The PDK used here is ASAP7 with modified .lib files: the timing, capacitance and power values were changed, while the .lef, .gds and wire RC files are unchanged. All results below are for the modified .lib, and differ from what the original PDK gives.

==> src/rtl/mult_share_arbiter_if.sv <==
// mult_share_arbiter_if: requester bus plus the shared multiplier's operand/start/answer port
interface mult_share_arbiter_if #(
  parameter int M_BITS = 12,
  parameter int N_BITS = 8,
  parameter int NREQ = 4
);
  logic [NREQ-1:0] req;
  logic [NREQ*M_BITS-1:0] req_mpd;
  logic [NREQ*N_BITS-1:0] req_mpr;
  logic [NREQ-1:0] ack;
  logic [M_BITS+N_BITS-1:0] result;
  logic busy;
  logic [M_BITS-1:0] mult_mpd;
  logic [N_BITS-1:0] mult_mpr;
  logic mult_start;
  logic [M_BITS+N_BITS-1:0] mult_answer;
  modport slave (
    input req, req_mpd, req_mpr, mult_answer,
    output ack, result, busy, mult_mpd, mult_mpr, mult_start
  );
  modport master (
    output req, req_mpd, req_mpr, mult_answer,
    input ack, result, busy, mult_mpd, mult_mpr, mult_start
  );
endinterface

==> src/rtl/mult_share_arbiter.sv <==
// mult_share_arbiter: round-robin sharing of one fixed-latency multiplier among NREQ requesters
module mult_share_arbiter #(
  parameter int M_BITS = 12,
  parameter int N_BITS = 8,
  parameter int NREQ = 4,
  parameter int MULT_LAT = 8
) (
  input logic clk,
  input logic rst_n,
  mult_share_arbiter_if.slave bus
);
  localparam int PW = $clog2(NREQ);
  localparam int CW = $clog2(MULT_LAT + 1);
  localparam int RW = M_BITS + N_BITS;
  typedef enum logic [1:0] {IDLE, ISSUE, WAIT, RESP} state_t;
  state_t state, state_nx;
  logic [PW-1:0] ptr, win, gnt, off;
  logic [PW:0] sum;
  logic [2*NREQ-1:0] dbl;
  logic [CW-1:0] cnt;
  logic cap;
  logic [M_BITS-1:0] mpd;
  logic [N_BITS-1:0] mpr;
  logic [RW-1:0] res;
  // rotate req so ptr sits at bit 0, take the lowest set bit, then rotate back
  always_comb begin
    dbl = {bus.req, bus.req} >> ptr;
    off = '0;
    for (int k = NREQ - 1; k >= 0; k--) if (dbl[k]) off = PW'(k);
    sum = {1'b0, ptr} + {1'b0, off};
    gnt = PW'(sum >= (PW+1)'(NREQ) ? sum - (PW+1)'(NREQ) : sum);
  end
  always_comb begin
    state_nx = state;
    state_nx = state == IDLE  ? (|bus.req ? ISSUE : IDLE)
             : state == ISSUE ? (MULT_LAT == 1 ? RESP : WAIT)
             : state == WAIT  ? (cnt == CW'(1) ? RESP : WAIT)
             : IDLE;
  end
  assign cap = (state == ISSUE && MULT_LAT == 1) || (state == WAIT && cnt == CW'(1));
  always_ff @(posedge clk or negedge rst_n)
    if (!rst_n) state <= IDLE;
    else state <= state_nx;
  always_ff @(posedge clk or negedge rst_n)
    if (!rst_n) begin
      ptr <= '0;
      win <= '0;
      cnt <= '0;
      mpd <= '0;
      mpr <= '0;
      res <= '0;
    end else begin
      if (state == IDLE && |bus.req) begin
        win <= gnt;
        mpd <= bus.req_mpd[gnt*M_BITS +: M_BITS];
        mpr <= bus.req_mpr[gnt*N_BITS +: N_BITS];
      end
      if (state == ISSUE) cnt <= CW'(MULT_LAT - 1);
      else if (state == WAIT) cnt <= cnt - 1'b1;
      if (cap) res <= bus.mult_answer;
      if (state == RESP) ptr <= win == PW'(NREQ - 1) ? '0 : win + 1'b1;
    end
  assign bus.mult_start = state == ISSUE || state == WAIT;
  assign bus.busy = state != IDLE;
  assign bus.ack = state == RESP ? NREQ'(1) << win : '0;
  assign bus.mult_mpd = mpd;
  assign bus.mult_mpr = mpr;
  assign bus.result = res;
endmodule

==> src/flat_wrapper.sv <==
// flat-port wrapper written by rule: the top's interface ports become plain ports
module mult_share_arbiter_flat 
#(
  parameter int M_BITS = 12,
  parameter int N_BITS = 8,
  parameter int NREQ = 4,
  parameter int MULT_LAT = 8
)
  (clk, rst_n, bus_req, bus_req_mpd, bus_req_mpr, bus_mult_answer, bus_ack, bus_result, bus_busy, bus_mult_mpd, bus_mult_mpr, bus_mult_start);
  mult_share_arbiter_if #(.M_BITS(M_BITS), .N_BITS(N_BITS), .NREQ(NREQ)) bus_i ();
  input logic clk;
  input logic rst_n;
  input wire logic [$bits(bus_i.req)-1:0] bus_req;
  input wire logic [$bits(bus_i.req_mpd)-1:0] bus_req_mpd;
  input wire logic [$bits(bus_i.req_mpr)-1:0] bus_req_mpr;
  input wire logic [$bits(bus_i.mult_answer)-1:0] bus_mult_answer;
  output wire logic [$bits(bus_i.ack)-1:0] bus_ack;
  output wire logic [$bits(bus_i.result)-1:0] bus_result;
  output wire logic [$bits(bus_i.busy)-1:0] bus_busy;
  output wire logic [$bits(bus_i.mult_mpd)-1:0] bus_mult_mpd;
  output wire logic [$bits(bus_i.mult_mpr)-1:0] bus_mult_mpr;
  output wire logic [$bits(bus_i.mult_start)-1:0] bus_mult_start;
  assign bus_i.req = bus_req;
  assign bus_i.req_mpd = bus_req_mpd;
  assign bus_i.req_mpr = bus_req_mpr;
  assign bus_i.mult_answer = bus_mult_answer;
  assign bus_ack = bus_i.ack;
  assign bus_result = bus_i.result;
  assign bus_busy = bus_i.busy;
  assign bus_mult_mpd = bus_i.mult_mpd;
  assign bus_mult_mpr = bus_i.mult_mpr;
  assign bus_mult_start = bus_i.mult_start;
  mult_share_arbiter #(.M_BITS(M_BITS), .N_BITS(N_BITS), .NREQ(NREQ), .MULT_LAT(MULT_LAT)) u_core (.clk(clk), .rst_n(rst_n), .bus(bus_i));
endmodule
==> config.mk <==
export PLATFORM = asap7
export DESIGN_NAME = mult_share_arbiter_flat
export DESIGN_NICKNAME = d
export VERILOG_FILES = /design/src/rtl/mult_share_arbiter_if.sv /design/src/rtl/mult_share_arbiter.sv /design/src/flat_wrapper.sv
export SDC_FILE = /design/constraint.sdc
export NUM_CORES = 1
export LEC_CHECK = 0
export BUFFER_PORTS_ARGS = -buffer_cell BUFx3_ASAP7_75t_R
export CAP_MARGIN = 5
export CORE_MARGIN = 1
export CORE_UTILIZATION = 54
export CORNER = TC
export CTS_BUF_LIST = BUFx4_ASAP7_75t_R BUFx8_ASAP7_75t_R BUFx16f_ASAP7_75t_R
export CTS_CLUSTER_DIAMETER = 50
export DETAILED_ROUTE_END_ITERATION = 12
export GPL_TIMING_DRIVEN = 1
export PLACE_DENSITY = 0.95
export SLEW_MARGIN = 20
export SYNTH_ARGS = -nofsm -noshare
export SYNTH_HDL_FRONTEND = slang
export SYNTH_SLANG_ARGS = --single-unit
export TC_NLDM_LIB_FILES = /design/modified/asap7sc7p5t_AO_RVT_TT_nldm_211120.lib /design/modified/asap7sc7p5t_INVBUF_RVT_TT_nldm_220122.lib /design/modified/asap7sc7p5t_OA_RVT_TT_nldm_211120.lib /design/modified/asap7sc7p5t_SIMPLE_RVT_TT_nldm_211120.lib /design/modified/asap7sc7p5t_SEQ_RVT_TT_nldm_220123.lib
==> constraint.sdc <==
# times in ps, capacitances in fF
create_clock -name clk -period 980 [get_ports clk]
set_clock_uncertainty 15 [all_clocks]
set_input_delay 196 -clock clk [delete_from_list [all_inputs] [get_ports clk]]
set_output_delay 196 -clock clk [all_outputs]
set_load 2 [all_outputs]
==> asap7_excerpts/config.mk <==
# Excerpt of asap7/config.mk
# A value set with ?= is a default, which the design's own settings replace.
export DONT_USE_CELLS          = *x1p*_ASAP7* *xp*_ASAP7*
export DONT_USE_CELLS          += SDF* ICG*
export PLACE_DENSITY ?= 0.60
export MIN_ROUTING_LAYER       ?= M2
export MIN_CLK_ROUTING_LAYER   ?= M4
export MAX_ROUTING_LAYER       ?= M7
==> asap7_excerpts/tech.lef <==
# Excerpt of asap7/lef/asap7_tech_1x_201209.lef
LAYER M2
  TYPE ROUTING ;
  DIRECTION HORIZONTAL ;
  WIDTH 0.018 ;
  PITCH 0.045 0.036 ;
END M2
LAYER M3
  TYPE ROUTING ;
  DIRECTION VERTICAL ;
  PITCH 0.036 ;
  WIDTH 0.018 ;
END M3
LAYER M4
  TYPE ROUTING ;
  DIRECTION HORIZONTAL ;
  PITCH 0.048 ;
  WIDTH 0.024 ;
END M4
LAYER M5
  TYPE ROUTING ;
  DIRECTION VERTICAL ;
  PITCH 0.048 ;
  WIDTH 0.024 ;
END M5
LAYER M6
  TYPE ROUTING ;
  DIRECTION HORIZONTAL ;
  PITCH 0.064 ;
  WIDTH 0.032 ;
END M6
LAYER M7
  TYPE ROUTING ;
  DIRECTION VERTICAL ;
  PITCH 0.064 ;
  WIDTH 0.032 ;
  TYPE ROUTING ;
  DIRECTION VERTICAL ;
END M7
# Excerpt of asap7/lef/asap7sc7p5t_28_R_1x_220121a.lef
SITE asap7sc7p5t
  CLASS CORE ;
  SIZE 0.054 BY 0.270 ;
END asap7sc7p5t
==> asap7_excerpts/setRC.tcl <==
# Excerpt of asap7/setRC.tcl
# Resistance in kohm and capacitance in fF, per um of wire. Final timing uses extracted values instead.
set_layer_rc -layer M2 -resistance 4.62311E-02 -capacitance 1.84542E-01
set_layer_rc -layer M3 -resistance 3.63251E-02 -capacitance 1.53955E-01
set_layer_rc -layer M4 -resistance 2.03083E-02 -capacitance 1.89434E-01
set_layer_rc -layer M5 -resistance 1.93005E-02 -capacitance 1.71593E-01
set_layer_rc -layer M6 -resistance 1.18619E-02 -capacitance 1.76146E-01
set_layer_rc -layer M7 -resistance 1.25311E-02 -capacitance 1.47030E-01
set_wire_rc -signal -resistance 3.23151E-02 -capacitance 1.73323E-01
set_wire_rc -clock -resistance 5.13971E-02 -capacitance 1.44549E-01
==> asap7_excerpts/modified/cells.lib <==
/* modified .lib: these are not the original PDK's values */
/* An excerpt, not the whole library; the values are the modified ones that the flow read. It holds,
   for a selection of cell families, the type with the most total area after synthesis of the first
   run. It also covers part of the worst setup path after layout of the first run. Some of that
   path's arcs have their delay table, with only the index points near the path's slews and loads.
   Further tables are examples, with their first few index points only. All files have the units and
   conditions of the first. Other cells, attributes and tables are omitted. */
/* /design/modified/asap7sc7p5t_AO_RVT_TT_nldm_211120.lib (modified) */
library (asap7sc7p5t_AO_RVT_TT_nldm_211120) {
  delay_model : table_lookup;
  capacitive_load_unit (1,ff);
  leakage_power_unit : "1pW";
  time_unit : "1ps";
  voltage_unit : "1V";
  nom_voltage : 0.7;
  lu_table_template (delay_template_7x7_x1) {
    variable_1 : input_net_transition;
    variable_2 : total_output_net_capacitance;
  }
  power_lut_template (power_template_7x7_x1) {
    variable_1 : input_transition_time;
    variable_2 : total_output_net_capacitance;
  }
  cell (AO21x1_ASAP7_75t_R) {
    area : 0.08748;
    leakage_power () {
      value : 64.3065;
    }
    pin (Y) {
      direction : output;
      function : "(A1 * A2) + (B)";
      timing () {
        related_pin : "A1";
        timing_sense : positive_unate;
        timing_type : combinational;
        cell_rise (delay_template_7x7_x1) {
          index_1 ("5, 10");
          index_2 ("0.72, 1.44");
          values ( \
            "18.8479, 22.5473", \
            "20.1003, 23.7979" \
          );
        }
      }
      internal_power () {
        related_pin : "B";
        when : "(!A1 * !A2)";
        rise_power (power_template_7x7_x1) {
          index_1 ("5, 10");
          index_2 ("0.72, 1.44");
          values ( \
            "0.119265, 0.124049", \
            "0.114356, 0.11887" \
          );
        }
      }
    }
    pin (A1) {
      direction : input;
      capacitance : 0.745074;
    }
    pin (A2) {
      direction : input;
      capacitance : 0.763827;
    }
    pin (B) {
      direction : input;
      capacitance : 0.764788;
    }
  }
}
/* /design/modified/asap7sc7p5t_INVBUF_RVT_TT_nldm_220122.lib (modified) */
library (asap7sc7p5t_INVBUF_RVT_TT_nldm_211120) {
  lu_table_template (delay_template_7x7_x1) {
    variable_1 : input_net_transition;
    variable_2 : total_output_net_capacitance;
  }
  cell (BUFx2_ASAP7_75t_R) {
    area : 0.0729;
    leakage_power () {
      value : 98.2267;
    }
    pin (Y) {
      direction : output;
      function : "A";
      timing () {
        related_pin : "A";
        timing_sense : positive_unate;
        timing_type : combinational;
        cell_rise (delay_template_7x7_x1) {
          index_1 ("5, 10, 20");
          index_2 ("1.44, 2.88");
          values ( \
            "13.3685, 15.9859", \
            "14.7718, 17.3342", \
            "17.322, 19.9017" \
          );
        }
      }
    }
    pin (A) {
      direction : input;
      capacitance : 0.68922;
    }
  }
  cell (INVx1_ASAP7_75t_R) {
    area : 0.04374;
    leakage_power () {
      value : 20.4635;
    }
    pin (Y) {
      direction : output;
      function : "!A";
      timing () {
        related_pin : "A";
        timing_sense : negative_unate;
        timing_type : combinational;
        cell_fall (delay_template_7x7_x1) {
          index_1 ("80, 160, 320");
          index_2 ("5.76, 11.52, 23.04");
          values ( \
            "52.7996, 76.2005, 117.777", \
            "71.3757, 103.185, 150.63", \
            "95.5677, 139.639, 204.319" \
          );
        }
      }
    }
    pin (A) {
      direction : input;
      capacitance : 0.737714;
    }
  }
}
/* /design/modified/asap7sc7p5t_OA_RVT_TT_nldm_211120.lib (modified) */
library (asap7sc7p5t_OA_RVT_TT_nldm_211120) {
  lu_table_template (delay_template_7x7_x1) {
    variable_1 : input_net_transition;
    variable_2 : total_output_net_capacitance;
  }
  power_lut_template (power_template_7x7_x1) {
    variable_1 : input_transition_time;
    variable_2 : total_output_net_capacitance;
  }
  cell (OA221x2_ASAP7_75t_R) {
    area : 0.23328;
    leakage_power () {
      value : 164.55;
    }
    pin (Y) {
      direction : output;
      function : "(A1 * B1 * C) + (A1 * B2 * C) + (A2 * B1 * C) + (A2 * B2 * C)";
      timing () {
        related_pin : "A1";
        timing_sense : positive_unate;
        timing_type : combinational;
        cell_rise (delay_template_7x7_x1) {
          index_1 ("5, 10");
          index_2 ("1.44, 2.88");
          values ( \
            "25.0559, 29.313", \
            "26.3853, 30.6385" \
          );
        }
      }
      internal_power () {
        related_pin : "C";
        when : "(!A1 * A2 * !B1 * B2)";
        rise_power (power_template_7x7_x1) {
          index_1 ("5, 10");
          index_2 ("1.44, 2.88, 5.76");
          values ( \
            "0.13276, 0.139154, 0.145408", \
            "0.129773, 0.135813, 0.14207" \
          );
        }
      }
    }
    pin (A1) {
      direction : input;
      capacitance : 1.05659;
    }
    pin (A2) {
      direction : input;
      capacitance : 1.13229;
    }
    pin (B1) {
      direction : input;
      capacitance : 1.03406;
    }
    pin (B2) {
      direction : input;
      capacitance : 1.11332;
    }
    pin (C) {
      direction : input;
      capacitance : 1.09571;
    }
  }
}
/* /design/modified/asap7sc7p5t_SIMPLE_RVT_TT_nldm_211120.lib (modified) */
library (asap7sc7p5t_SIMPLE_RVT_TT_nldm_211120) {
  lu_table_template (delay_template_7x7_x1) {
    variable_1 : input_net_transition;
    variable_2 : total_output_net_capacitance;
  }
  cell (AND2x2_ASAP7_75t_R) {
    area : 0.08748;
    leakage_power () {
      value : 67.4037;
    }
    pin (Y) {
      direction : output;
      function : "(A * B)";
      timing () {
        related_pin : "A";
        timing_sense : positive_unate;
        timing_type : combinational;
        cell_rise (delay_template_7x7_x1) {
          index_1 ("20, 40, 80");
          index_2 ("2.88, 5.76, 11.52");
          values ( \
            "30.5257, 37.7013, 51.09", \
            "34.9637, 42.247, 55.6768", \
            "41.4198, 48.7611, 62.2703" \
          );
        }
      }
    }
    pin (A) {
      direction : input;
      capacitance : 0.623491;
    }
    pin (B) {
      direction : input;
      capacitance : 0.678955;
    }
  }
  cell (AND5x1_ASAP7_75t_R) {
    area : 0.11664;
    pin (Y) {
      direction : output;
      function : "(A * B * C * D * E)";
      timing () {
        related_pin : "E";
        timing_sense : positive_unate;
        timing_type : combinational;
        cell_rise (delay_template_7x7_x1) {
          index_1 ("20, 40");
          index_2 ("11.52, 23.04");
          values ( \
            "98.8874, 150.944", \
            "101.819, 153.884" \
          );
        }
      }
    }
    pin (A) {
      direction : input;
      capacitance : 0.664936;
    }
    pin (B) {
      direction : input;
      capacitance : 0.603284;
    }
    pin (C) {
      direction : input;
      capacitance : 0.602087;
    }
    pin (D) {
      direction : input;
      capacitance : 0.603943;
    }
    pin (E) {
      direction : input;
      capacitance : 0.651481;
    }
  }
  cell (NAND2x1_ASAP7_75t_R) {
    area : 0.08748;
    leakage_power () {
      value : 71.1637;
    }
    pin (Y) {
      direction : output;
      function : "(!A) + (!B)";
      timing () {
        related_pin : "B";
        timing_sense : negative_unate;
        timing_type : combinational;
        cell_rise (delay_template_7x7_x1) {
          index_1 ("80, 160, 320");
          index_2 ("0.72, 1.44");
          values ( \
            "25.6019, 32.5383", \
            "35.506, 44.8289", \
            "50.3729, 62.5069" \
          );
        }
      }
    }
    pin (A) {
      direction : input;
      capacitance : 1.11891;
    }
    pin (B) {
      direction : input;
      capacitance : 1.11907;
    }
  }
  cell (NOR2x1_ASAP7_75t_R) {
    area : 0.08748;
    leakage_power () {
      value : 47.5964;
    }
    pin (Y) {
      direction : output;
      function : "(!A * !B)";
      timing () {
        related_pin : "A";
        timing_sense : negative_unate;
        timing_type : combinational;
        cell_rise (delay_template_7x7_x1) {
          index_1 ("5, 10");
          index_2 ("0.72, 1.44, 2.88");
          values ( \
            "7.78677, 10.1407, 14.778", \
            "9.04829, 11.4208, 16.0822" \
          );
        }
      }
    }
    pin (A) {
      direction : input;
      capacitance : 1.02139;
    }
    pin (B) {
      direction : input;
      capacitance : 1.03752;
    }
  }
  cell (OR3x1_ASAP7_75t_R) {
    area : 0.08748;
    leakage_power () {
      value : 83.9685;
    }
    pin (Y) {
      direction : output;
      function : "(A) + (B) + (C)";
      timing () {
        related_pin : "A";
        timing_sense : positive_unate;
        timing_type : combinational;
        cell_rise (delay_template_7x7_x1) {
          index_1 ("5, 10");
          index_2 ("0.72, 1.44, 2.88");
          values ( \
            "13.8369, 17.0196, 23.0679", \
            "15.5796, 18.7563, 24.8142" \
          );
        }
      }
    }
    pin (A) {
      direction : input;
      capacitance : 0.792622;
    }
    pin (B) {
      direction : input;
      capacitance : 0.741103;
    }
    pin (C) {
      direction : input;
      capacitance : 0.741486;
    }
  }
  cell (TIEHIx1_ASAP7_75t_R) {
    area : 0.04374;
    leakage_power () {
      value : 0.455953;
    }
    pin (H) {
      direction : output;
      function : "1";
    }
  }
  cell (XNOR2x2_ASAP7_75t_R) {
    area : 0.16038;
    leakage_power () {
      value : 106.442;
    }
    pin (Y) {
      direction : output;
      function : "(A * B) + (!A * !B)";
      timing () {
        related_pin : "A";
        timing_sense : positive_unate;
        timing_type : combinational;
        when : "B";
        cell_rise (delay_template_7x7_x1) {
          index_1 ("5, 10, 20");
          index_2 ("1.44, 2.88");
          values ( \
            "24.1316, 28.2042", \
            "25.404, 29.476", \
            "27.8814, 31.9399" \
          );
        }
      }
    }
    pin (A) {
      direction : input;
      capacitance : 1.41035;
    }
    pin (B) {
      direction : input;
      capacitance : 1.3635;
    }
  }
}
/* /design/modified/asap7sc7p5t_SEQ_RVT_TT_nldm_220123.lib (modified) */
library (asap7sc7p5t_SEQ_RVT_TT_nldm_220123) {
  lu_table_template (delay_template_7x7) {
    variable_1 : input_net_transition;
    variable_2 : total_output_net_capacitance;
  }
  power_lut_template (passive_power_template_7x1) {
    variable_1 : input_transition_time;
  }
  cell (DFFASRHQNx1_ASAP7_75t_R) {
    area : 0.37908;
    leakage_power () {
      value : 222.187;
    }
    pin (QN) {
      direction : output;
      function : "IQN";
      timing () {
        related_pin : "CLK";
        timing_sense : non_unate;
        timing_type : rising_edge;
        cell_fall (delay_template_7x7) {
          index_1 ("10, 20, 40");
          index_2 ("5.76, 11.52");
          values ( \
            "89.7882, 113.353", \
            "93.4541, 117.021", \
            "99.6362, 123.22" \
          );
        }
      }
    }
    pin (CLK) {
      direction : input;
      capacitance : 0.634172;
      internal_power () {
        when : "(!D * !RESETN * !SETN * !QN)";
        rise_power (passive_power_template_7x1) {
          index_1 ("5, 10");
          values ( \
            "0.224292, 0.221851" \
          );
        }
      }
    }
    pin (D) {
      direction : input;
      capacitance : 0.7695;
    }
    pin (RESETN) {
      direction : input;
      capacitance : 1.01351;
    }
    pin (SETN) {
      direction : input;
      capacitance : 1.47885;
    }
    ff (IQN,IQNN) {
      clear : "!SETN";
      clocked_on : "CLK";
      next_state : "!D";
      preset : "!RESETN";
    }
  }
}
# results with the modified .lib
-- Cells and area after synthesis of the first run, for the excerpt's cell types
- instances and area (cell ; number ; area of all instances (um^2)):
    DFFASRHQNx1 ; 50 ; 18.954
    AO21x1 ; 47 ; 4.112
    OA221x2 ; 16 ; 3.732
    AND2x2 ; 39 ; 3.412
    NAND2x1 ; 27 ; 2.362
    INVx1 ; 51 ; 2.231
    BUFx2 ; 22 ; 1.604
    NOR2x1 ; 6 ; 0.525
    XNOR2x2 ; 2 ; 0.321
    OR3x1 ; 3 ; 0.262
    AND5x1 ; 1 ; 0.117
    TIEHIx1 ; 1 ; 0.044
    types not in the excerpt (18) ; 78 ; 9.696
    all cells ; 343 ; 47.370

-- Cell delays on the worst setup path of the routed design of the first run
With extracted wires. A load is pins plus wire; the timer also models wire resistance, so a delay can differ from the table's value at that load.
- kind: reg2reg
- clock arrival at the launching flip-flop: 47.1 ps
- arcs (cell ; pins ; transitions ; input wire delay (ps) ; input slew (ps) ; fanout ; load (fF) ; arc delay (ps)):
    DFFASRHQNx1 ; CLK->QN ; rise->fall ; 0.0 ; 26.7 ; 9 ; 11.07 ; 116.5
    INVx2 ; A->Y ; fall->rise ; 0.8 ; 103.1 ; 6 ; 4.83 ; 42.7
    AND2x2 ; A->Y ; rise->rise ; 0.2 ; 53.2 ; 3 ; 3.12 ; 37.6
    AND5x1 ; E->Y ; rise->rise ; 0.3 ; 22.9 ; 21 ; 17.17 ; 122.9
    INVx1 ; A->Y ; rise->fall ; 4.5 ; 190.5 ; 21 ; 19.46 ; 143.0
    NAND2x1 ; B->Y ; fall->rise ; 4.3 ; 197.8 ; 1 ; 0.82 ; 40.3
- arrival: 560.4 ps
- data required time: 987.6 ps
- path slack: 427.3 ps

# results with the modified .lib
==> results of run 1 <==
[state kept, by name, indices dropped and copies added, names as in the netlist]
signal and cells:
u_core.bus.mult_mpd 12, u_core.bus.mult_mpr 8, u_core.bus.result 20, u_core.cnt 4, u_core.ptr 2, u_core.state 2, u_core.win 2
[metrics by stage]
stage	setup slack (ps)	std cells	power [uW]	hold slack (ps)	utilization [%]
floorplan	542	392	310	72.1	-
global placement	384	588	376	67.5	73.8
detailed placement	394	590	383	67.8	74.1
CTS	434	597	418	67.3	74.9
global route	414	597	432	68.8	74.9
finish	427	597	417	67.3	74.9
[kinds of logic after synthesis]
kind of cell / Yosys count
AO/OA/AOI/OAI: 123
AND/OR/NAND/NOR: 85
buffers and inverters: 81
flip-flops: 50
XOR/XNOR: 3
other: 1
[worst max path at each step]
stage | slack, ps | start | endpoint
finish | 427 | u_core.state[1] | u_core.state[0]
global route | 414 | u_core.state[1] | u_core.state[0]
CTS | 434 | u_core.state[1] | u_core.state[0]
detailed placement | 394 | bus_req[0] | u_core.bus.mult_mpd[9]
global placement | 384 | bus_req[1] | u_core.bus.mult_mpd[2]
floorplan | 542 | bus_req[3] | u_core.bus.mult_mpd[1]
[where the power goes]
| group | total, uW | internal [uW] | leakage [uW] | switching, uW |
|---|---|---|---|---|
| clock network | 35.7 | 12.1 | 0.000491 | 23.6 |
| logic | 262 | 130 | 0.0240 | 132 |
| registers | 119 | 90.6 | 0.00701 | 28.5 |
| total | 417 | 233 | 0.0315 | 184 |
[layout make-up]
| class | count | share of cell area (%) |
|---|---|---|
| multi-input cells | 211 | 37.3 |
| flip-flops and latches | 50 | 29.7 |
| repair buffers | 157 | 21.7 |
| inverters | 54 | 3.77 |
| tie cells | 50 | 3.43 |
| well taps | 68 | 3.11 |
| clock buffers | 5 | 0.799 |
| clock inverters | 2 | 0.228 |
[worst reg2reg max path, delay by kind of cell, from the launching register on]
kind | cells | stage delay, ps
simple gates | 3 | 206
buf+inv | 2 | 191
flops | 1 | 117
[layer usage]
layer | vias up | global-route usage, % | routed length, um
M1 | 1496 | - | -
M2 | 2033 | 21.4 | 336
M3 | 312 | 21.9 | 536
M4 | 69 | 6.74 | 199
M5 | 0 | 3.28 | 57
M6 | 0 | 0 | 0
M7 | - | 0 | 0
[layout by cell type, fill, tap and decap left out]
master       count
AND2x2          39
AND3x1           4
AND4x1           2
AND5x1           1
AO211x2          4
AO21x1          47
AO221x1          1
AO22x1          16
AO32x1           2
AOI221x1         1
AOI22x1          2
BUFx3          155
BUFx4            5
BUFx6f           2
DFFASRHQNx1     50
INVx1           51
INVx2            4
INVx4            1
NAND2x1         27
NAND2x2          1
NOR2x1           6
OA211x2         29
OA21x2           3
OA221x2         16
OA31x2           1
OAI21x1          1
OR2x2            2
OR3x1            3
TIEHIx1         50
XNOR2x2          2
XOR2x2           1
==> out/results.ini, run 1 <==
[worst_setup_path]
cp.buffers_inverters=2
path_cells=INVx2 -> AND2x2 -> AND5x1 -> INVx1 -> NAND2x1
cpPeakStageDelay_ps=143
reg2reg_depth=5
cp_max_fo=21
critical_path.top_delay_family=simple AND/OR/NAND/NOR gates
crit_type=reg -> reg
rrSetupSlack_ps=427
crit_required_ps=988
crit_cells=5
endpoint_kind=register
r2r_end=u_core.state[0]
cp_slowest_cell=INVx1
worst_setup_path_start_kind=register
reg2reg_from=u_core.state[1]
arrival_ps=560

[drt]
drt_iter0_drc=76
ant_nets=0
vias=3910
routed_wirelength_um=1130
dr.pass1.iters=3
viasPerCell=6.55
wl_per_cell_um=1.89
drc=0

[logic_synthesis]
synth_cell_types=30
ys_seq_area_share_pct=40.0
synth_fa_ha_area_share_pct=0
yosys.area.top_type=DFFASRHQNx1
synthSimpleGateAreaFrac_pct=15.9
syn_area_um2=47.4
syn_avg_cell_area_um2=0.138
ys_warn_count=1
syn_inst=343
yosysMostFrequentCell=INVx1
synth.area.top_cells=DFFASRHQNx1, AO21x1, OA221x2
async_reset_ff_share_pct=100
synth_comb_area_leader=compound AO/OA/AOI/OAI gates
synth-seq-cells=50
synth_top_area_share_pct=40.0
synth_ff_type=DFFASRHQNx1
synth_compound_area_share_pct=33.3
post_synth_xor_area_fraction_pct=1.02
synthTopCellsByCount=INVx1, DFFASRHQNx1, AO21x1

[floorplan]
dieArea_um2=129
rows=34
dieHeight_um=11.4
io_pins=152
die_x_um=11.4
coreArea_um2=85.3
start_util_pct=55.6

[global_route]
grtUsageTotal_pct=10.9
grt_pass1_wl_um=1800
grt_pass1_vias=3924
grt_max_degree=51
grt_overflow=0

[placed_design]
place_congestion=0.543
dp_hpwl_um=897
port_buffers=151
place_area_um2=63.2

[clock_tree]
ctsRootBufferMaster=BUFx4
clkTransAtPathRegs_ps=27
cts_tree=done
postCtsSetupRepairBufs=0
cts_made_buffers=5
htreeDepth=2
ctsResizeCount=0
ctsLongestPathBuffers=2
cts_sinks=50
holdBufCountCts=0
clock_latency_ps=48

[finish]
multi_input_area_um2=23.8
nets=635
drive_above_1_share_pct=50.1
area.sequential_um2=19.0
design_area_um2=63.8
final.fill_count=421
antenna_cells=0
area_growth_pct=34.8

[min_path]
hold_depth=2
min_path_type=reg -> reg
min_delay_worst_endpoint=u_core.bus.result[13]
holdCritStartpoint=u_core.bus.result[13]

[sta]
fin_crit_sh_pct=56.4
tns_ps=0
slew_viol_final=0
worst_pin_slew_ps=223
rsz0062_at_grt=no
setup_viol=0
fmax_mhz=1810
slew_headroom_pct=30.3
hold_violations=0
period_minus_slack_ps=553

[power_and_ir_drop]
leakage_uw=0.0315
powerDensity_mw_per_mm2=6530
vdd_ir_drop_max_mv=1.91

[run]
maxCapViolCount=0

[status]
status=finished clean

No activity file was read; power rests on OpenSTA's default activity.
==> run 2: changes to the inputs <==
--- a/config.mk
+++ b/config.mk
@@ -8,13 +8,13 @@
 export BUFFER_PORTS_ARGS = -buffer_cell BUFx3_ASAP7_75t_R
 export CAP_MARGIN = 5
 export CORE_MARGIN = 1
-export CORE_UTILIZATION = 54
+export CORE_UTILIZATION = 50
 export CORNER = TC
 export CTS_BUF_LIST = BUFx4_ASAP7_75t_R BUFx8_ASAP7_75t_R BUFx16f_ASAP7_75t_R
 export CTS_CLUSTER_DIAMETER = 50
 export DETAILED_ROUTE_END_ITERATION = 12
 export GPL_TIMING_DRIVEN = 1
-export PLACE_DENSITY = 0.95
+export PLACE_DENSITY = 0.92
 export SLEW_MARGIN = 20
 export SYNTH_ARGS = -nofsm -noshare
 export SYNTH_HDL_FRONTEND = slang
==> constraint.sdc (replaced) <==
# times in ps, capacitances in fF
create_clock -name clk -period 550 [get_ports clk]
set_clock_uncertainty 15 [all_clocks]
set_input_delay 110 -clock clk [delete_from_list [all_inputs] [get_ports clk]]
set_output_delay 110 -clock clk [all_outputs]
set_load 2 [all_outputs]
# results with the modified .lib
==> run 2 against run 1 <==
Effect of this change:
- final cell count is 0.67% higher
- sequential share of layout area fell by 0.18 points
- setup slack worse by 320 ps
- maximum frequency is 24% higher
- clock-buffer cell count rose by 2
- global-route usage shrank 0.43 points
- non-clock buffer count grew 1
- core utilization is 4.6 points lower
- critical path depth up 1
- design area is 0.62% higher
- die area rose by 6.6%
- largest cell class unchanged
- largest power group unchanged
==> out/results.ini, run 2 (synthesis gave the netlist of run 1 again) <==
[worst_setup_path]
rrSetupSlack_ps=106
reg2reg_from=u_core.state[1]
cp_slowest_cell=DFFASRHQNx1
crit_type=reg -> reg
cpPeakStageDelay_ps=115
r2r_end=u_core.bus.result[7]
crit_required_ps=564
critical_path.top_delay_family=buffers and inverters
cp.buffers_inverters=3
cp_max_fo=21
arrival_ps=458
worst_setup_path_start_kind=register
reg2reg_depth=6
endpoint_kind=register
path_cells=INVx2 -> AND2x2 -> AND5x1 -> BUFx3 -> INVx1 -> AO21x1

[sta]
rsz0062_at_grt=no
worst_hold_slack_ps=45.7
setup_viol=0
fin_crit_sh_pct=80.8
worst_pin_slew_ps=204
slew_viol_final=0
slew_headroom_pct=36.3
period_minus_slack_ps=444
hold_violations=0
fmax_mhz=2250
tns_ps=0
setup_ws_ps=106

[placed_design]
post-place-ws_ps=106
port_buffers=151
dp_hpwl_um=931
place_congestion=0.559
place_area_um2=63.2
placedCellCount=593

[clock_tree]
cts_tree=done
htreeDepth=2
clock_latency_ps=49
ctsRootBufferMaster=BUFx4
cts_sinks=50
clkTransAtPathRegs_ps=27
ctsResizeCount=0
ctsLongestPathBuffers=2
postCtsSetupRepairBufs=0
holdBufCountCts=0
cts_made_buffers=5

[power_and_ir_drop]
vdd_ir_drop_max_mv=4.18
leakage_uw=0.0318
powerDensity_mw_per_mm2=11900

[finish]
layout_commonest_cell=BUFx3
design_area_um2=64.2
final.fill_count=487
nets=636
area_growth_pct=35.6
largest_register_ffs=20
area.sequential_um2=19.0
fin_cells=601
drive_above_1_share_pct=50.3
layout_common_cells=BUFx3, INVx1, DFFASRHQNx1, TIEHIx1, AO21x1
antenna_cells=0
multi_input_area_um2=23.8

[drt]
drt-m2-wl_um=356
wl_m3_um=557
drc=0
vias=4002
routed_wirelength_um=1180
ant_nets=0
viasPerCell=6.66
dr.pass1.iters=4
wl_m4_um=189
wl_per_cell_um=1.97
drt_iter0_drc=86

[floorplan]
dieHeight_um=11.7
start_util_pct=51.9
die_x_um=11.7
coreArea_um2=91.3
dieArea_um2=138
io_pins=152
rows=35

[global_route]
grt_max_degree=51
grt_overflow=0
grt_pass1_wl_um=1850
grtUsageTotal_pct=10.4
grt_pass1_vias=3941

[status]
status=finished clean

[min_path]
min_path_type=in -> async

[run]
maxCapViolCount=0

run 2: changes by cell type in the layout (fill, tap and decap cells not counted), sizes merged:
| cell | change |
|---|---|
| INV | -1 |
| BUF | +3 |
run 2: worst reg2reg max path, stage delays in order, from the launching register on:
cell	delay, ps
DFFASRHQNx1	115
INVx2	38
AND2x2	43
AND5x1	33
BUFx3	29
INVx1	101
AO21x1	50
run 2: layout make-up:
type                            count  share of cell area [%]
Clock buffer                        7                    1.45
Clock inverter                      1                   0.136
Inverter                           54                    3.74
Multi-Input combinational cell    211                    37.1
Sequential cell                    50                    29.5
Tap cell                           70                    3.18
Tie cell                           50                    3.40
Timing Repair Buffer              158                    21.5
run 2: metal layers:
metal  share of wire (%)  up-vias  GRT usage, %
M1                     -     1499             -
M2                    30     2109          20.4
M3                    47      324          21.1
M4                    16       70          5.91
M5                   6.6        0          3.83
M6                     0        0             0
M7                     0        -             0
run 2: how the worst max path moves through the flow:
stage | startpoint | to | slack [ps] | cells after the start
after floorplan | bus_req[3] | u_core.bus.mult_mpd[1] | 198 | 6
after global placement | u_core.state[1] | u_core.bus.result[4] | 120 | 6
after detailed placement | u_core.state[1] | u_core.bus.result[6] | 106 | 6
after CTS | u_core.state[1] | u_core.bus.result[6] | 109 | 6
after global routing | u_core.state[1] | u_core.state[0] | 91 | 6
final | u_core.state[1] | u_core.bus.result[7] | 106 | 6
run 2: through the flow:
stage	util [%]	power (uW)
after global placement	69.2	673
after detailed placement	69.2	682
after floorplan	-	553
after CTS	70.3	766
final	70.3	763
after global routing	70.3	789
run 2: report_power, final:
part           total, uW  switching (uW)  leakage [uW]  internal (uW)
Combinational        466             236        0.0239            230
Clock               85.0            45.2      0.000925           39.8
Sequential           212            50.7       0.00701            161
Total                763             332        0.0318            431
==> run 3: changes to the inputs <==
--- a/config.mk
+++ b/config.mk
@@ -5,16 +5,17 @@
 export SDC_FILE = /design/constraint.sdc
 export NUM_CORES = 1
 export LEC_CHECK = 0
+export ABC_AREA = 1
 export BUFFER_PORTS_ARGS = -buffer_cell BUFx3_ASAP7_75t_R
 export CAP_MARGIN = 5
 export CORE_MARGIN = 1
-export CORE_UTILIZATION = 50
+export CORE_UTILIZATION = 49
 export CORNER = TC
 export CTS_BUF_LIST = BUFx4_ASAP7_75t_R BUFx8_ASAP7_75t_R BUFx16f_ASAP7_75t_R
 export CTS_CLUSTER_DIAMETER = 50
 export DETAILED_ROUTE_END_ITERATION = 12
 export GPL_TIMING_DRIVEN = 1
-export PLACE_DENSITY = 0.92
+export PLACE_DENSITY = 0.9
 export SLEW_MARGIN = 20
 export SYNTH_ARGS = -nofsm -noshare
 export SYNTH_HDL_FRONTEND = slang
==> constraint.sdc (replaced) <==
# times in ps, capacitances in fF
create_clock -name clk -period 366 [get_ports clk]
set_clock_uncertainty 15 [all_clocks]
set_input_delay 73.2 -clock clk [delete_from_list [all_inputs] [get_ports clk]]
set_output_delay 73.2 -clock clk [all_outputs]
set_load 2 [all_outputs]
# results with the modified .lib
==> run 3 against run 2 <==
Effect of this change:
- critical path depth up 10
- synthesized cell count is 62% higher
- first-iteration DRC count is 8.1% lower
- clock power rose by 36%
- synthesized area up 39%
- design area up 34%
- via count rose by 17%
- critical path type unchanged
==> out/results.ini, run 3 <==
[global_route]
m3_usage_pct=16.3
top_usage_layer=M2
grt_pass1_vias=4561
use_m2_pct=19.8
grt_pass1_wl_um=2080
grt_util_m4_pct=3.52
grtUsageTotal_pct=8.68
grt_overflow=0
grt_max_degree=51

[drt]
viasPerCell=5.51
ant_nets=0
vias=4693
drt_iter0_drc=79
wl_per_cell_um=1.49
routed_wirelength_um=1270
drc=0
dr.pass1.iters=2

[floorplan]
io_pins=152
coreArea_um2=130
dieArea_um2=184
start_util_pct=50.3
rows=42
dieHeight_um=13.6
die_x_um=13.6

[logic_synthesis]
yosys.area.top_type=DFFASRHQNx1
yosysMostFrequentCell=NOR2x1
syn_area_um2=65.7
syn_inst=556
synth_top_area_share_pct=28.9
synth.area.top_cells=DFFASRHQNx1, NOR2x1, NOR3x1
ys_seq_area_share_pct=28.9
syn_avg_cell_area_um2=0.118
synthTopCellsByCount=NOR2x1, INVx1, NOR2x2
synth_cell_types=26
synth-seq-cells=50
synth_ff_type=DFFASRHQNx1
ys_warn_count=1
async_reset_ff_share_pct=100

[worst_setup_path]
endpoint_kind=register
arrival_ps=375
reg2reg_depth=16
reg2reg_from=u_core.ptr[0]
r2r_end=u_core.bus.mult_mpd[11]
worst_setup_path_start_kind=register
rrSetupSlack_ps=5
crit_required_ps=380
crit_type=reg -> reg
cp_max_fo=11

[finish]
nets=872
drive_above_1_share_pct=33.2
layout_common_cells=BUFx3, NOR2x1, INVx1, NOR2x2, NOR3x1
layout_commonest_cell=BUFx3
final.fill_count=647
largest_register_ffs=20
antenna_cells=0
utilization_pct=66.0
area_growth_pct=31.2

[power_and_ir_drop]
p_comb_share_pct=80.7
leakage_uw=0.0396
switchingPower_uw=1020
p_seq_share_pct=13.3
internal_power_uw=911
powerDensity_mw_per_mm2=22400
total_power_uw=1930
p_sw_share_pct=52.8
clkPwrFrac_pct=6.0
vdd_ir_drop_max_mv=13.1

[run]
maxCapViolCount=0

[clock_tree]
clkTransAtPathRegs_ps=31
cts_tree=done
holdBufCountCts=0
htreeDepth=2
cts_made_buffers=5
ctsRootBufferMaster=BUFx4
cts_sinks=50
clock_latency_ps=50
ctsLongestPathBuffers=2

[placed_design]
place_congestion=0.542
port_buffers=151
dp_hpwl_um=1030

[sta]
setup_viol=0
hold_violations=0
rsz0062_at_grt=yes
slew_headroom_pct=44.0
fmax_mhz=2770
worst_pin_slew_ps=179
period_minus_slack_ps=361
fin_crit_sh_pct=98.7
slew_viol_final=0

[status]
status=finished clean

[min_path]
min_path_type=in -> async

[run 3: cell families after synthesis]
family	Yosys count	synth area share (%)
flip-flops	50	28.9
AO/OA/AOI/OAI	48	7.44
AND/OR/NAND/NOR	288	49.2
buffers and inverters	169	14.4
other	1	0.0666
[run 3: worst max path at each step]
stage	to	from	cells past startpoint
after global routing	u_core.bus.mult_mpd[3]	u_core.ptr[0]	15
after detailed placement	u_core.bus.mult_mpr[4]	u_core.ptr[1]	14
final	u_core.bus.mult_mpd[11]	u_core.ptr[0]	16
after global placement	u_core.bus.mult_mpr[4]	bus_req[3]	16
after CTS	u_core.bus.mult_mpr[4]	u_core.ptr[1]	14
after floorplan	u_core.bus.mult_mpd[11]	u_core.ptr[0]	15
[run 3: timing repair]
item                       4_1_cts  5_1_grt
pin swaps                        0        7
resized for setup                0        9
setup buffers                    1        4
gates cloned                     0        3
setup endpoints to repair       13       20
[run 3: metrics by stage]
stage / cell area (um2) / hold WS, ps / setup TNS (ps) / instances / worst slack [ps]
2_1_floorplan: 67.8 / 35.1 / 0 / 605 / 16.6
3_3_place_gp: 83.5 / 68.2 / 0 / 835 / 4.77
3_5_place_dp: 83.5 / 68.4 / -1.31 / 835 / -1.31
4_1_cts: 84.9 / 19.8 / 0 / 844 / 4.73
5_1_grt: 86.1 / 17.6 / -125 / 851 / -9.56
6_report: 86.1 / 13.4 / 0 / 851 / 4.70
[run 3: layout make-up]
class	count	area (um2)	area share [%]
clock buffers	5	0.510	0.592
clock inverters	3	0.816	0.948
inverters	143	6.46	7.50
multi-input cells	336	37.5	43.5
flip-flops and latches	50	19.0	22.0
well taps	84	2.45	2.84
tie cells	50	2.19	2.54
repair buffers	180	17.3	20.1
[run 3: routing by layer]
metal  vias to the layer above  wire (um)  part of all wire [%]
M7                           -          0                     0
M5                           4         67                   5.3
M3                         288        588                    46
M4                          72        147                    12
M6                           0          0                     0
M2                        2351        465                    37
M1                        1978          -                     -
[run 3: critical path: stages, from the launching register on]
cell         delay (ps)
DFFASRHQNx1          68
BUFx8                27
INVx11               13
NOR2x2               14
NOR3x1               13
NOR2x1               15
NOR2x2               12
NOR2x2               14
NOR2x2               13
NOR2x2               16
NOR2x2               23
BUFx6f               27
NOR2x2               11
NOR2x1                9
NOR2x1               12
NOR2x1               10
OAI21x1              15
[run 3: power by group through the flow]
stage	logic, uW	clock network, uW	registers (uW)
6_report	1560	116	256
2_1_floorplan	1240	0	259
3_3_place_gp	1480	0	262
5_1_grt	1630	122	261
4_1_cts	1500	118	259
3_5_place_dp	1490	0	264
